File: config.mk
export PLATFORM = ihp-sg13g2
export DESIGN_NAME = apb_master_arb
export DESIGN_NICKNAME = d
export VERILOG_FILES = /design/src/rtl/apb_master_arb.sv
export SDC_FILE = /design/constraint.sdc
export NUM_CORES = 1
export LEC_CHECK = 0
export BUFFER_PORTS_ARGS = -buffer_cell sg13g2_buf_4
export CAP_MARGIN = 0
export CORE_ASPECT_RATIO = 0.9
export CORE_MARGIN = 22
export CORE_UTILIZATION = 40
export DETAILED_ROUTE_END_ITERATION = 16
export PLACE_DENSITY = 0.76
export REMOVE_ABC_BUFFERS = 1
export SKIP_LAST_GASP = 1
export SYNTH_ARGS = -nofsm -noshare
export SYNTH_HDL_FRONTEND = slang
export SYNTH_SLANG_ARGS = --single-unit
File: constraint.sdc
create_clock -name PCLK -period 1.2 [get_ports PCLK]
set_clock_uncertainty 0.1 [all_clocks]
set_input_delay 0.24 -clock PCLK [delete_from_list [all_inputs] [get_ports PCLK]]
set_output_delay 0.24 -clock PCLK [all_outputs]
set_load 0.02 [all_outputs]
File: src/rtl/apb_master_arb.sv
// apb_master_arb
// Two-requester APB master. Arbitrates round-robin between two local
// requesters, runs one SETUP/ACCESS transfer at a time toward two slaves
// (slave picked by the address MSB), returns read data and a per-requester
// DONE pulse.
// Optional feature macro: APB_ARB_TIMEOUT_EN -- aborts an ACCESS phase that
// sees no PREADY for TIMEOUT cycles and flags it on ERR_o.
module apb_master_arb #(
    parameter int data_size    = 7,
    parameter int address_size = 8
`ifdef APB_ARB_TIMEOUT_EN
    ,
    parameter int TIMEOUT      = 15
`endif
) (
    input  logic                  PCLK,
    input  logic                  PRESET_n,
    input  logic                  REQ0_i,
    input  logic                  REQ1_i,
    input  logic                  WR0_i,
    input  logic                  WR1_i,
    input  logic [address_size:0] ADDR0_i,
    input  logic [address_size:0] ADDR1_i,
    input  logic [data_size:0]    WDATA0_i,
    input  logic [data_size:0]    WDATA1_i,
    output logic                  DONE0_o,
    output logic                  DONE1_o,
    output logic [data_size:0]    RDATA_o,
    output logic                  ERR_o,
    output logic                  BUSY_o,
    output logic                  PSEL1_o,
    output logic                  PSEL2_o,
    output logic                  PENABLE_o,
    output logic                  PWRITE_o,
    output logic [address_size:0] PADDR_o,
    output logic [data_size:0]    PWDATA_o,
    input  logic [data_size:0]    PRDATA1_i,
    input  logic [data_size:0]    PRDATA2_i,
    input  logic                  PREADY_i
);

    localparam logic [1:0] IDLE   = 2'd0;
    localparam logic [1:0] SETUP  = 2'd1;
    localparam logic [1:0] ACCESS = 2'd2;

    logic [1:0]            state_q, state_d;
    logic                  owner_q, owner_d;
    logic                  last_q, last_d;
    logic                  wr_q, wr_d;
    logic [address_size:0] addr_q, addr_d;
    logic [data_size:0]    wdata_q, wdata_d;
    logic [data_size:0]    rdata_q, rdata_d;
    logic                  done0_q, done0_d;
    logic                  done1_q, done1_d;
    logic                  err_d;
    logic                  win;
    logic                  busy;
    logic [data_size:0]    prdata_sel;

`ifdef APB_ARB_TIMEOUT_EN
    localparam logic [3:0] TO_CNT = 4'(TIMEOUT);
    logic [3:0] cnt_q, cnt_d;
    logic       err_q;
`endif

    // Tie goes to the requester not granted last; a lone request always wins.
    assign win = (REQ0_i && REQ1_i) ? ~last_q : (REQ1_i && !REQ0_i);

    assign prdata_sel = addr_q[address_size] ? PRDATA2_i : PRDATA1_i;

    // Next-state logic. The DONE cycle doubles as the mandatory IDLE gap,
    // so arbitration waits until it has passed.
    always_comb begin
        state_d = state_q;
        owner_d = owner_q;
        last_d  = last_q;
        wr_d    = wr_q;
        addr_d  = addr_q;
        wdata_d = wdata_q;
        rdata_d = rdata_q;
        done0_d = 1'b0;
        done1_d = 1'b0;
        err_d   = 1'b0;
`ifdef APB_ARB_TIMEOUT_EN
        cnt_d   = cnt_q;
`endif
        case (state_q)
            IDLE: begin
                if ((REQ0_i || REQ1_i) && !(done0_q || done1_q)) begin
                    state_d = SETUP;
                    owner_d = win;
                    last_d  = win;
                    wr_d    = win ? WR1_i    : WR0_i;
                    addr_d  = win ? ADDR1_i  : ADDR0_i;
                    wdata_d = win ? WDATA1_i : WDATA0_i;
                end
            end
            SETUP: begin
                state_d = ACCESS;
`ifdef APB_ARB_TIMEOUT_EN
                cnt_d   = 4'd0;
`endif
            end
            ACCESS: begin
                if (PREADY_i) begin
                    state_d = IDLE;
                    done0_d = !owner_q;
                    done1_d = owner_q;
                    if (!wr_q) rdata_d = prdata_sel;
                end
`ifdef APB_ARB_TIMEOUT_EN
                else begin
                    cnt_d = cnt_q + 4'd1;
                    if (cnt_d == TO_CNT) begin
                        state_d = IDLE;
                        done0_d = !owner_q;
                        done1_d = owner_q;
                        err_d   = 1'b1;
                    end
                end
`endif
            end
            default: state_d = IDLE;
        endcase
    end

    // State and command registers; reset discards any transfer in flight.
    always_ff @(posedge PCLK or negedge PRESET_n) begin
        if (!PRESET_n) begin
            state_q <= IDLE;
            owner_q <= 1'b0;
            last_q  <= 1'b1;
            wr_q    <= 1'b0;
            addr_q  <= '0;
            wdata_q <= '0;
            rdata_q <= '0;
            done0_q <= 1'b0;
            done1_q <= 1'b0;
        end else begin
            state_q <= state_d;
            owner_q <= owner_d;
            last_q  <= last_d;
            wr_q    <= wr_d;
            addr_q  <= addr_d;
            wdata_q <= wdata_d;
            rdata_q <= rdata_d;
            done0_q <= done0_d;
            done1_q <= done1_d;
        end
    end

`ifdef APB_ARB_TIMEOUT_EN
    // Timeout counter and error pulse.
    always_ff @(posedge PCLK or negedge PRESET_n) begin
        if (!PRESET_n) begin
            cnt_q <= 4'd0;
            err_q <= 1'b0;
        end else begin
            cnt_q <= cnt_d;
            err_q <= err_d;
        end
    end
    assign ERR_o = err_q;
`else
    assign ERR_o = err_d;
`endif

    assign busy      = (state_q != IDLE);
    assign BUSY_o    = busy;
    assign PSEL1_o   = busy && !addr_q[address_size];
    assign PSEL2_o   = busy &&  addr_q[address_size];
    assign PENABLE_o = (state_q == ACCESS);
    assign PWRITE_o  = wr_q;
    assign PADDR_o   = addr_q;
    assign PWDATA_o  = wdata_q;
    assign RDATA_o   = rdata_q;
    assign DONE0_o   = done0_q;
    assign DONE1_o   = done1_q;

endmodule

# After elaboration in Yosys (flattened, before gate mapping)
# Index checks and enable logic that the tools add are counted.
# totals
register_bits	32
input_bits	57
out_inout_bits	33
wordCells	43
# classes
eq_ne	4
muxes	12
bitwise_logic	2
reduce_logical	16
# ops
op	count
8-bit 2-to-1 mux	2
9-bit 2-to-1 mux	1
1-bit 2-to-1 mux	6
2-bit one-hot mux with 3 select lines	1
1-bit logical AND	5
1-bit zero test	4
2-bit 2-to-1 mux	2
2-bit AND reduction	2
3-bit AND reduction	1
2-bit by 1-bit equality test with 1-bit output (second input constant)	1
2-bit equality test (second input constant)	1
2-bit zero test	1
1-bit logical OR	2
2-bit by 1-bit inequality test with 1-bit output (second input constant)	1
2-bit inequality test (second input constant)	1
1-bit inverter	2
2-bit nonzero test	1

# Logic depth before layout (Yosys ltp)
# Gate-level depths: netlist (run 1).
# logic_depth
ltp_word	5
ltp_mapped	5
depth_no_buf	4

# Worst setup path after synthesis (run 1)
# No wires, ideal clock.
# synth_path
kind	input to register
startpoint	in REQ0_i
endpoint	reg addr_q[8] (netlist: PADDR_o[8])
setup_time_ns	0.123
arrival_ns	0.863
required_time_ns	0.977
setup_slack_ns	0.114
cell_stages	5
path_buffers	1
cell_sequence	inv_1 -> o21ai_1 -> buf_1 -> mux2_1 -> mux2_1
# synth_via
elab_chain_len	4
elab_cells_between_ends	8
classes_between	2 x mux; 6 x reduce/logical
# synth_lines
element	line_no	rtl
start, declared	18	input logic REQ0_i,
1-bit zero test	67	assign win = (REQ0_i && REQ1_i) ? ~last_q : (REQ1_i && !REQ0_i);
1-bit logical AND	67	
1-bit 2-to-1 mux	67	
9-bit 2-to-1 mux	94	addr_d = win ? ADDR1_i : ADDR0_i;
end signal, assigned	144	addr_q <= addr_d;
end, declared	50	logic [address_size:0] addr_q, addr_d;
# Parallel ways exist; a longest one is shown, timed or not.
# A chain may end at the register's enable or synchronous reset.

# Worst setup path in the final report (run 1)
# layout_path
startpoint	reg addr_q[8] (netlist: PADDR_o[8])
endpoint	out PSEL2_o
# layout_via
elab_chain_len	1
# layout_lines
element	line_no	rtl
1-bit logical AND	171	assign PSEL2_o = busy && addr_q[address_size];
end, declared	32	output logic PSEL2_o,
# No other way between the ends.

==> impl_metrics.toml, run 1 <==
[clock_network]
cts.sinks = 32
cts_tree = "done"
ctsHoldBuffers = 0
cts_buffers = 9
clock_latency_ps = 220
path_clk_slew_ps = 40
htreeDepth = 3
ctsLongestPathBuffers = 2
cts_root_buffer = "buf_4"

[synthesis]
synth_comb_area_leader = "multiplexers"
synth_cell_types = 20
ys_seq_elements = 32
seq_area_frac_synth_pct = 55.9
synthTopCellsByArea = "dfrbpq_1 56%, mux2_1 28%, mux2_2 7.1%"
synth_cells = 109
muxShareOfSynthArea_pct = 34.9
avgSynthCellArea_sq_um = 25.8
yosys-top-cells-count = "43 x mux2_1, 32 x dfrbpq_1, 10 x mux2_2"
synth-simple-area-share_pct = 4.20
synth_compound_area_share_pct = 1.29
synth.top_cell.area_share_pct = 55.9
netlist_area_sq_um = 2810
synth.most_common_cell = "mux2_1"
synth_area_leader_cell = "dfrbpq_1"
ys_warn_count = 1
ys.flop_type = "dfrbpq_1"
synthXorXnorAreaFrac_pct = 0

[floorplan]
die-width_um = 132
io_pins = 90
core_area_sq_um = 6640
start_util_pct = 42.3
die_y_um = 123
fp.dieArea_sq_um = 16300
tap_cells = 0
row_count = 20

[route]
drt_wl_total_um = 6880
drc_errors = 0
drt-initial-drc-count = 27
wl_metal3_um = 3790
wire_per_inst_um = 31.8
wl_metal4_um = 7
drt-metal2-wl_um = 3080
routed_via_density = 5.34
dr.pass1.iters = 4
ant_nets = 0
num_vias = 1153

[sta]
slew_viol_final = 0
setup_violations = 0
drv_fanout = 0
hold_violations = 0
worst_pin_slew_ps = 217
period_share_pct = 92.5
min_period_ps = 1110
fin_hold_ws_ps = 81.5
rsz0062_at_grt = "no"
slew_headroom_pct = 91.4
fmax_mhz = 901

[critical_path]
path_cells = "buf_4 > and2_1 > buf_4"
critical_path.most_common_cell = "buf_4"
cp-end-kind = "output port"
timing.critical_path.arrival_ps = 770
start_kind = "flop"
cp_slowest_cell = "dfrbpq_2"
required_ps = 860
slowest_delay_ps = 220
path_class = "flop to output port"
path_max_fanout = 8

[grt]
grt_pass1_wl_um = 10100
grt_pass1_vias = 1375
grt_usage_pct = 5.86
antenna_found_initial = 0
grt_max_degree = 9
grt_overflow_total = 0

[cells_and_area]
drive_gt1_share_pct = 55.6
final_core_util_pct = 65.4
num-nets-final = 275
syn2layout_area_growth_pct = 54.6
antenna-diode-count = 0
fin_cells = 216

[placed_design]
io_buffers = 88
dp_hpwl_um = 5960
placed_cells = 206
gp_congestion = 0.614

[hold_path]
hold_class = "primary input to flop"

[power]
ir_drop_v = 0.0107
finalPower_uw = 4980
power.density_nw_per_um2 = 1150
p_leak_uw = 0.189

[status]
outcome = "finished, final reports clean"

[job]
maxCapViolCount = 0
-- cell usage in the layout (no fill, tap or decap), drive strengths merged --
cell,instances
buf,112
mux2,53
dfrbpq,32
o21ai,4
inv,3
nand2,2
nor2b,2
nor2,2
or2,1
and2,1
and3,1
nor4,1
nand2b,1
tielo,1
-- path summary, 6_finish.rpt --
kind	to	from	cells after the start	slack [ps]
setup / recovery	PSEL2_o	PADDR_o[8]$_DFFE_PN0P_	3	90
hold / removal	DONE1_o$_DFF_PN0_	PREADY_i	2	80
setup reg to reg	PADDR_o[3]$_DFFE_PN0P_	state_q[0]$_DFFE_PN0P_	5	130
hold reg to reg	DONE0_o$_DFF_PN0_	owner_q$_DFFE_PN0P_	1	180
max in group asynchronous	RDATA_o[6]$_DFFE_PN0P_	PRESET_n	2	590
min in group asynchronous	PADDR_o[4]$_DFFE_PN0P_	PRESET_n	1	130
-- state kept, by name (all words and copies together), names as in the netlist --
name / flops
DONE0_o: 1
DONE1_o: 1
PADDR_o: 9
PWDATA_o: 8
PWRITE_o: 1
RDATA_o: 8
last_q: 1
owner_q: 1
state_q: 2
-- layout make-up --
class / count / area, sq um
inverter: 3 / 21.8
clock buffer: 9 / 131
sequential: 32 / 1570
tie: 1 / 7.26
fill: 308 / 2300
timing repair buffer: 103 / 1480
multi-input combinational: 68 / 1130
-- layer usage --
metal,global-route usage (%),part of all wire (%)
Metal2,12.5,45
Metal4,0,0.10
Metal3,11.0,55
Metal5,0,0
-- through the flow --
| step | cell area, sq um | setup TNS (ps) | setup slack [ps] |
|---|---|---|---|
| floorplan | 2730 | -8310 | -447 |
| finish | 4340 | 0 | 90.6 |
| global route | 4340 | 0 | 32.3 |
| CTS | 4310 | 0 | 19.2 |
| detailed placement | 4180 | -7.46 | -4.11 |
| global placement | 4180 | 0 | 17.3 |
-- power breakdown --
| part | switching [uW] | internal, uW | total, uW |
|---|---|---|---|
| registers | 210 | 2150 | 2360 |
| clock network | 234 | 273 | 507 |
| logic | 817 | 1290 | 2110 |
| total | 1260 | 3720 | 4980 |
-- critical path: cells and delay by family (launching register included) --
family / cells / cell delay, ps
simple gates: 1 / 100
buf+inv: 2 / 230
flops: 1 / 220
-- timing repair --
item,4_1_cts,5_1_grt
setup buffers,0,1
setup endpoints to repair,1,3
gates resized for setup,1,1
pin swaps,0,1
-- cells by family (layout without fill, tap and decap cells) --
kind of cell	Yosys count	count (layout)
AND/OR/NAND/NOR	11	11
multiplexers	53	53
flip-flops	32	32
AO/OA/AOI/OAI	4	4
other	1	1
buffers and inverters	8	115
Power figures use the tool's default switching activity.
==> run 2, diff against run 1 <==
PLACE_DENSITY = 0.71   (was 0.76)
==> impl_metrics.toml, run 2 (synthesis results as in run 1) <==
[grt]
grt_usage_pct = 5.80
grt_overflow_total = 0
grt_pass1_wl_um = 10000
grt_max_degree = 9
grt_pass1_vias = 1405
antenna_found_initial = 0

[cells_and_area]
fin_cells = 214
fin_area_sq_um = 4290
syn2layout_area_growth_pct = 52.9
drive_gt1_share_pct = 56.1
mostFrequentLayoutCell = "buf_4"
antenna-diode-count = 0
final_core_util_pct = 64.6
num-nets-final = 273
largest_reg_flops = 9
layout_common_cells = "100 x buf_4, 43 x mux2_1, 31 x dfrbpq_1"

[clock_network]
path_clk_slew_ps = 40
cts_tree = "done"
cts.sinks = 32
clock_latency_ps = 210
cts_root_buffer = "buf_4"
cts_buffers = 9
ctsLongestPathBuffers = 2
htreeDepth = 3

[sta]
drv_fanout = 0
min_period_ps = 1130
slew_headroom_pct = 90.8
finalSetupTns_ps = 0
period_share_pct = 94.0
rsz0062_at_grt = "no"
setup_violations = 0
worst_pin_slew_ps = 231
fmax_mhz = 886
slew_viol_final = 0
fin_hold_ws_ps = 87.5
hold_violations = 0

[hold_path]
hold_class = "primary input to flop"
hold_depth = 2

[route]
routed_via_density = 5.26
drt-metal2-wl_um = 3020
dr.pass1.iters = 3
drt_wl_total_um = 6650
ant_nets = 0
wl_metal3_um = 3620
drc_errors = 0
drt-initial-drc-count = 29
num_vias = 1126
wire_per_inst_um = 31.1
wl_metal4_um = 5

[critical_path]
reg2reg_depth = 5
path_cells = "buf_4 > and2_1 > buf_4"
path_max_fanout = 8
critical_path.most_common_cell = "buf_4"
start_kind = "flop"
path_class = "flop to output port"
critPathBufInv = 2
cp-end-kind = "output port"
reg2reg_to = "PADDR_o[2]$_DFFE_PN0P_"
critPathTopFamily = "buffers and inverters"
slowest_delay_ps = 230
crit_end = "PSEL2_o"
path_depth = 3
startpoint = "PADDR_o[8]$_DFFE_PN0P_"
required_ps = 860
ff2ff_setup_slack_ps = 80
r2r_start = "state_q[0]$_DFFE_PN0P_"
timing.critical_path.arrival_ps = 790
cp_slowest_cell = "dfrbpq_2"

[floorplan]
die-width_um = 132
io_pins = 90
die_y_um = 123
core_area_sq_um = 6640
start_util_pct = 42.3
tap_cells = 0
row_count = 20
fp.dieArea_sq_um = 16300

[power]
power.density_nw_per_um2 = 1140
p_leak_uw = 0.188
ir_drop_v = 0.0124

[placed_design]
dp_hpwl_um = 5670
placed_cells = 204
placed_cell_area_sq_um = 4130
gp_congestion = 0.604
io_buffers = 88

[job]
maxCapViolCount = 0

[status]
outcome = "finished, final reports clean"
==> run 2: cell count changes in the layout (fill, tap and decap cells not counted) <==
cell   before  now
buf_8       5    2
buf_4      98  100
buf_1       8    6
buf_2       1    2
==> run 2: metrics by stage <==
step	setup WS [ps]	power, uW
2_1_floorplan	-447	3420
3_3_place_gp	12.3	4380
3_5_place_dp	-49.8	4420
4_1_cts	55.3	4940
5_1_grt	11.3	5140
6_report	71.9	4900
==> run 2: layout make-up <==
cell class	count	area, sq um
Timing Repair Buffer	101	1430
Fill cell	321	2350
Clock buffer	9	131
Sequential cell	32	1570
Multi-Input combinational cell	68	1130
Inverter	3	21.8
Tie cell	1	7.26
==> run 2: worst min-delay path by stage <==
| stage | from | endpoint |
|---|---|---|
| after floorplan | owner_q$_DFFE_PN0P_ | DONE0_o$_DFF_PN0_ |
| after detailed placement | owner_q$_DFFE_PN0P_ | DONE0_o$_DFF_PN0_ |
| after global placement | owner_q$_DFFE_PN0P_ | DONE0_o$_DFF_PN0_ |
| after CTS | PREADY_i | DONE1_o$_DFF_PN0_ |
| after global routing | PREADY_i | DONE1_o$_DFF_PN0_ |
| final | PREADY_i | DONE1_o$_DFF_PN0_ |
==> run 2: metal layers <==
| metal | global-route usage, % | up-vias | part of all wire [%] |
|---|---|---|---|
| Metal4 | 0 | 0 | 0.075 |
| Metal2 | 12.3 | 504 | 45 |
| Metal1 | - | 620 | - |
| Metal3 | 11.0 | 2 | 54 |
| Metal5 | 0 | - | 0 |
==> run 2: power by group <==
part	switching [uW]	total, uW	internal [uW]
combinational	782	2030	1250
sequential	208	2360	2150
clock	235	509	273
==> run 2: repair_timing <==
action	CTS	global route
gates resized for setup	2	0
hold buffers	0	0
endpoints found under the setup margin	1	3
setup buffers	0	1
pin swaps	0	1
==> run 3, diff against run 2 <==
ABC_AREA = 1   (was unset)
PLACE_DENSITY = 0.69   (was 0.71)
TNS_END_PERCENT = 10   (was unset)
==> impl_metrics.toml, run 3 <==
[route]
wire_per_inst_um = 22.6
drc_errors = 0
drt_wl_total_um = 7560
dr.pass1.iters = 4
num_vias = 1644
drt-initial-drc-count = 38
routed_via_density = 4.91
ant_nets = 0

[status]
outcome = "finished, final reports clean"

[clock_network]
htreeDepth = 3
clock_latency_ps = 220
cts_buffers = 9
cts-resized-gates = 0
cts.sinks = 32
cts_tree = "done"
ctsLongestPathBuffers = 2
ctsHoldBuffers = 0
path_clk_slew_ps = 40
cts_setup_buffers = 0
cts_root_buffer = "buf_4"

[sta]
setup_violations = 0
min_period_ps = 1130
hold_violations = 0
drv_fanout = 0
fin_hold_ws_ps = 97.2
slew_viol_final = 0
rsz0062_at_grt = "yes"
fmax_mhz = 881
worst_pin_slew_ps = 168
slew_headroom_pct = 93.3
period_share_pct = 94.6

[critical_path]
path_max_fanout = 7
cp_slowest_cell = "dfrbpq_1"
critPathTopFamily = "buffers and inverters"
r2r_start = "state_q[0]$_DFFE_PN0P_"
ff2ff_setup_slack_ps = 150
path_cells = "buf_1 > buf_4"
path_class = "flop to output port"
cp-end-kind = "output port"
critPathBufInv = 2
start_kind = "flop"
reg2reg_depth = 7
required_ps = 860
timing.critical_path.arrival_ps = 790
slowest_delay_ps = 270
reg2reg_to = "PWDATA_o[4]$_DFFE_PN0P_"

[power]
power.density_nw_per_um2 = 1030
finalPower_uw = 4740
ir_drop_v = 0.0104
p_leak_uw = 0.224

[floorplan]
die_y_um = 128
core_area_sq_um = 7740
row_count = 22
tap_cells = 0
start_util_pct = 40.7
die-width_um = 138
fp.dieArea_sq_um = 17600
io_pins = 90

[cells_and_area]
fin_cells = 335
mostFrequentLayoutCell = "nand2_1"
layout_common_cells = "108 x nand2_1, 99 x buf_4, 32 x dfrbpq_1"
drive_gt1_share_pct = 34.9
antenna-diode-count = 0
largest_reg_flops = 9
syn2layout_area_growth_pct = 46.8
num-nets-final = 394

[grt]
grt_overflow_total = 0
grt_usage_pct = 6.07
grt_max_degree = 9
grt_pass1_wl_um = 11600
grt_pass1_vias = 1806
antenna_found_initial = 0

[synthesis]
synth_cells = 227
ys_warn_count = 1
ys_seq_elements = 32
seq_area_frac_synth_pct = 49.8
yosys-top-cells-count = "108 x nand2_1, 32 x dfrbpq_1, 19 x nand3_1"
avgSynthCellArea_sq_um = 13.9
synth.most_common_cell = "nand2_1"
synth_cell_types = 19
synth.top_cell.area_share_pct = 49.8
synth_area_leader_cell = "dfrbpq_1"
synthTopCellsByArea = "dfrbpq_1 50%, nand2_1 25%, nand3_1 5.5%"
netlist_area_sq_um = 3150
ys.flop_type = "dfrbpq_1"

[placed_design]
placed_cells = 324
dp_hpwl_um = 6410
gp_congestion = 0.570
io_buffers = 88

[hold_path]
hold_depth = 3
hold_class = "primary input to flop"
holdCritStartpoint = "PREADY_i"
hold_end = "DONE0_o$_DFF_PN0_"

[job]
maxCapViolCount = 0
## run 3: cell count changes after synthesis, moves of 7 or more
cell / previous run / this run
mux2_2: 10 / 0
mux2_1: 43 / 0
nand3_1: 0 / 19
inv_1: 2 / 18
nand2_1: 2 / 108
o21ai_1: 4 / 17
buf_2: 1 / 8
## run 3: area by class of cell
cell class	count	area (sq um)
Timing Repair Buffer	113	1530
Fill cell	459	3120
Sequential cell	32	1570
Tie cell	1	7.26
Clock buffer	9	131
Multi-Input combinational cell	160	1270
Inverter	20	116
## run 3: tightest hold or removal path, delay by kind of cell
family                 cells  cell delay, ps
buffers and inverters      1              60
and+or+nand+nor            2              80
## run 3: power by group
group	switching (uW)	internal, uW	total [uW]
clock network	235	273	508
logic	970	966	1940
registers	184	2120	2300
## run 3: per-layer routing
metal   vias to the layer above  global-route usage, %  wire, um  share of wire (%)
Metal1                      937                      -         -                  -
Metal2                      702                   14.1      3730                 49
Metal3                        5                   10.6      3820                 50
Metal4                        0                      0        14               0.19
Metal5                        -                      0         0                  0
## run 3: through the flow
| step | setup WS, ps | setup TNS [ps] | util [%] | cell area (sq um) |
|---|---|---|---|---|
| final | 65.2 | 0 | 59.7 | 4620 |
| after global routing | -17.8 | -17.8 | 59.7 | 4620 |
| after CTS | 36.8 | 0 | 59.5 | 4610 |
| after global placement | 65.1 | 0 | 57.8 | 4480 |
| after detailed placement | 8.58 | 0 | 57.8 | 4480 |
| after floorplan | -180 | -3540 | - | 2960 |
## run 3: cell families (layout without fill, tap and decap cells)
family	count (synthesis)	in the layout	share of synthesized area, %
AO/OA/AOI/OAI	18	18	5.30
buffers and inverters	34	142	9.68
flip-flops	32	32	49.8
other	1	1	0.231
AND/OR/NAND/NOR	142	142	35.0
## run 3: how the worst max path moves through the flow
stage / from / end / slack, ps / cells past startpoint
after CTS: state_q[0]$_DFFE_PN0P_ / PWDATA_o[2]$_DFFE_PN0P_ / 40 / 6
final: PADDR_o[8]$_DFFE_PN0P_ / PADDR_o[8] / 70 / 2
after floorplan: state_q[1]$_DFFE_PN0P_ / PADDR_o[0]$_DFFE_PN0P_ / -180 / 5
after global routing: PADDR_o[8]$_DFFE_PN0P_ / PADDR_o[8] / -20 / 2
after global placement: REQ1_i / PWDATA_o[2]$_DFFE_PN0P_ / 70 / 7
after detailed placement: REQ1_i / PWDATA_o[4]$_DFFE_PN0P_ / 9 / 7
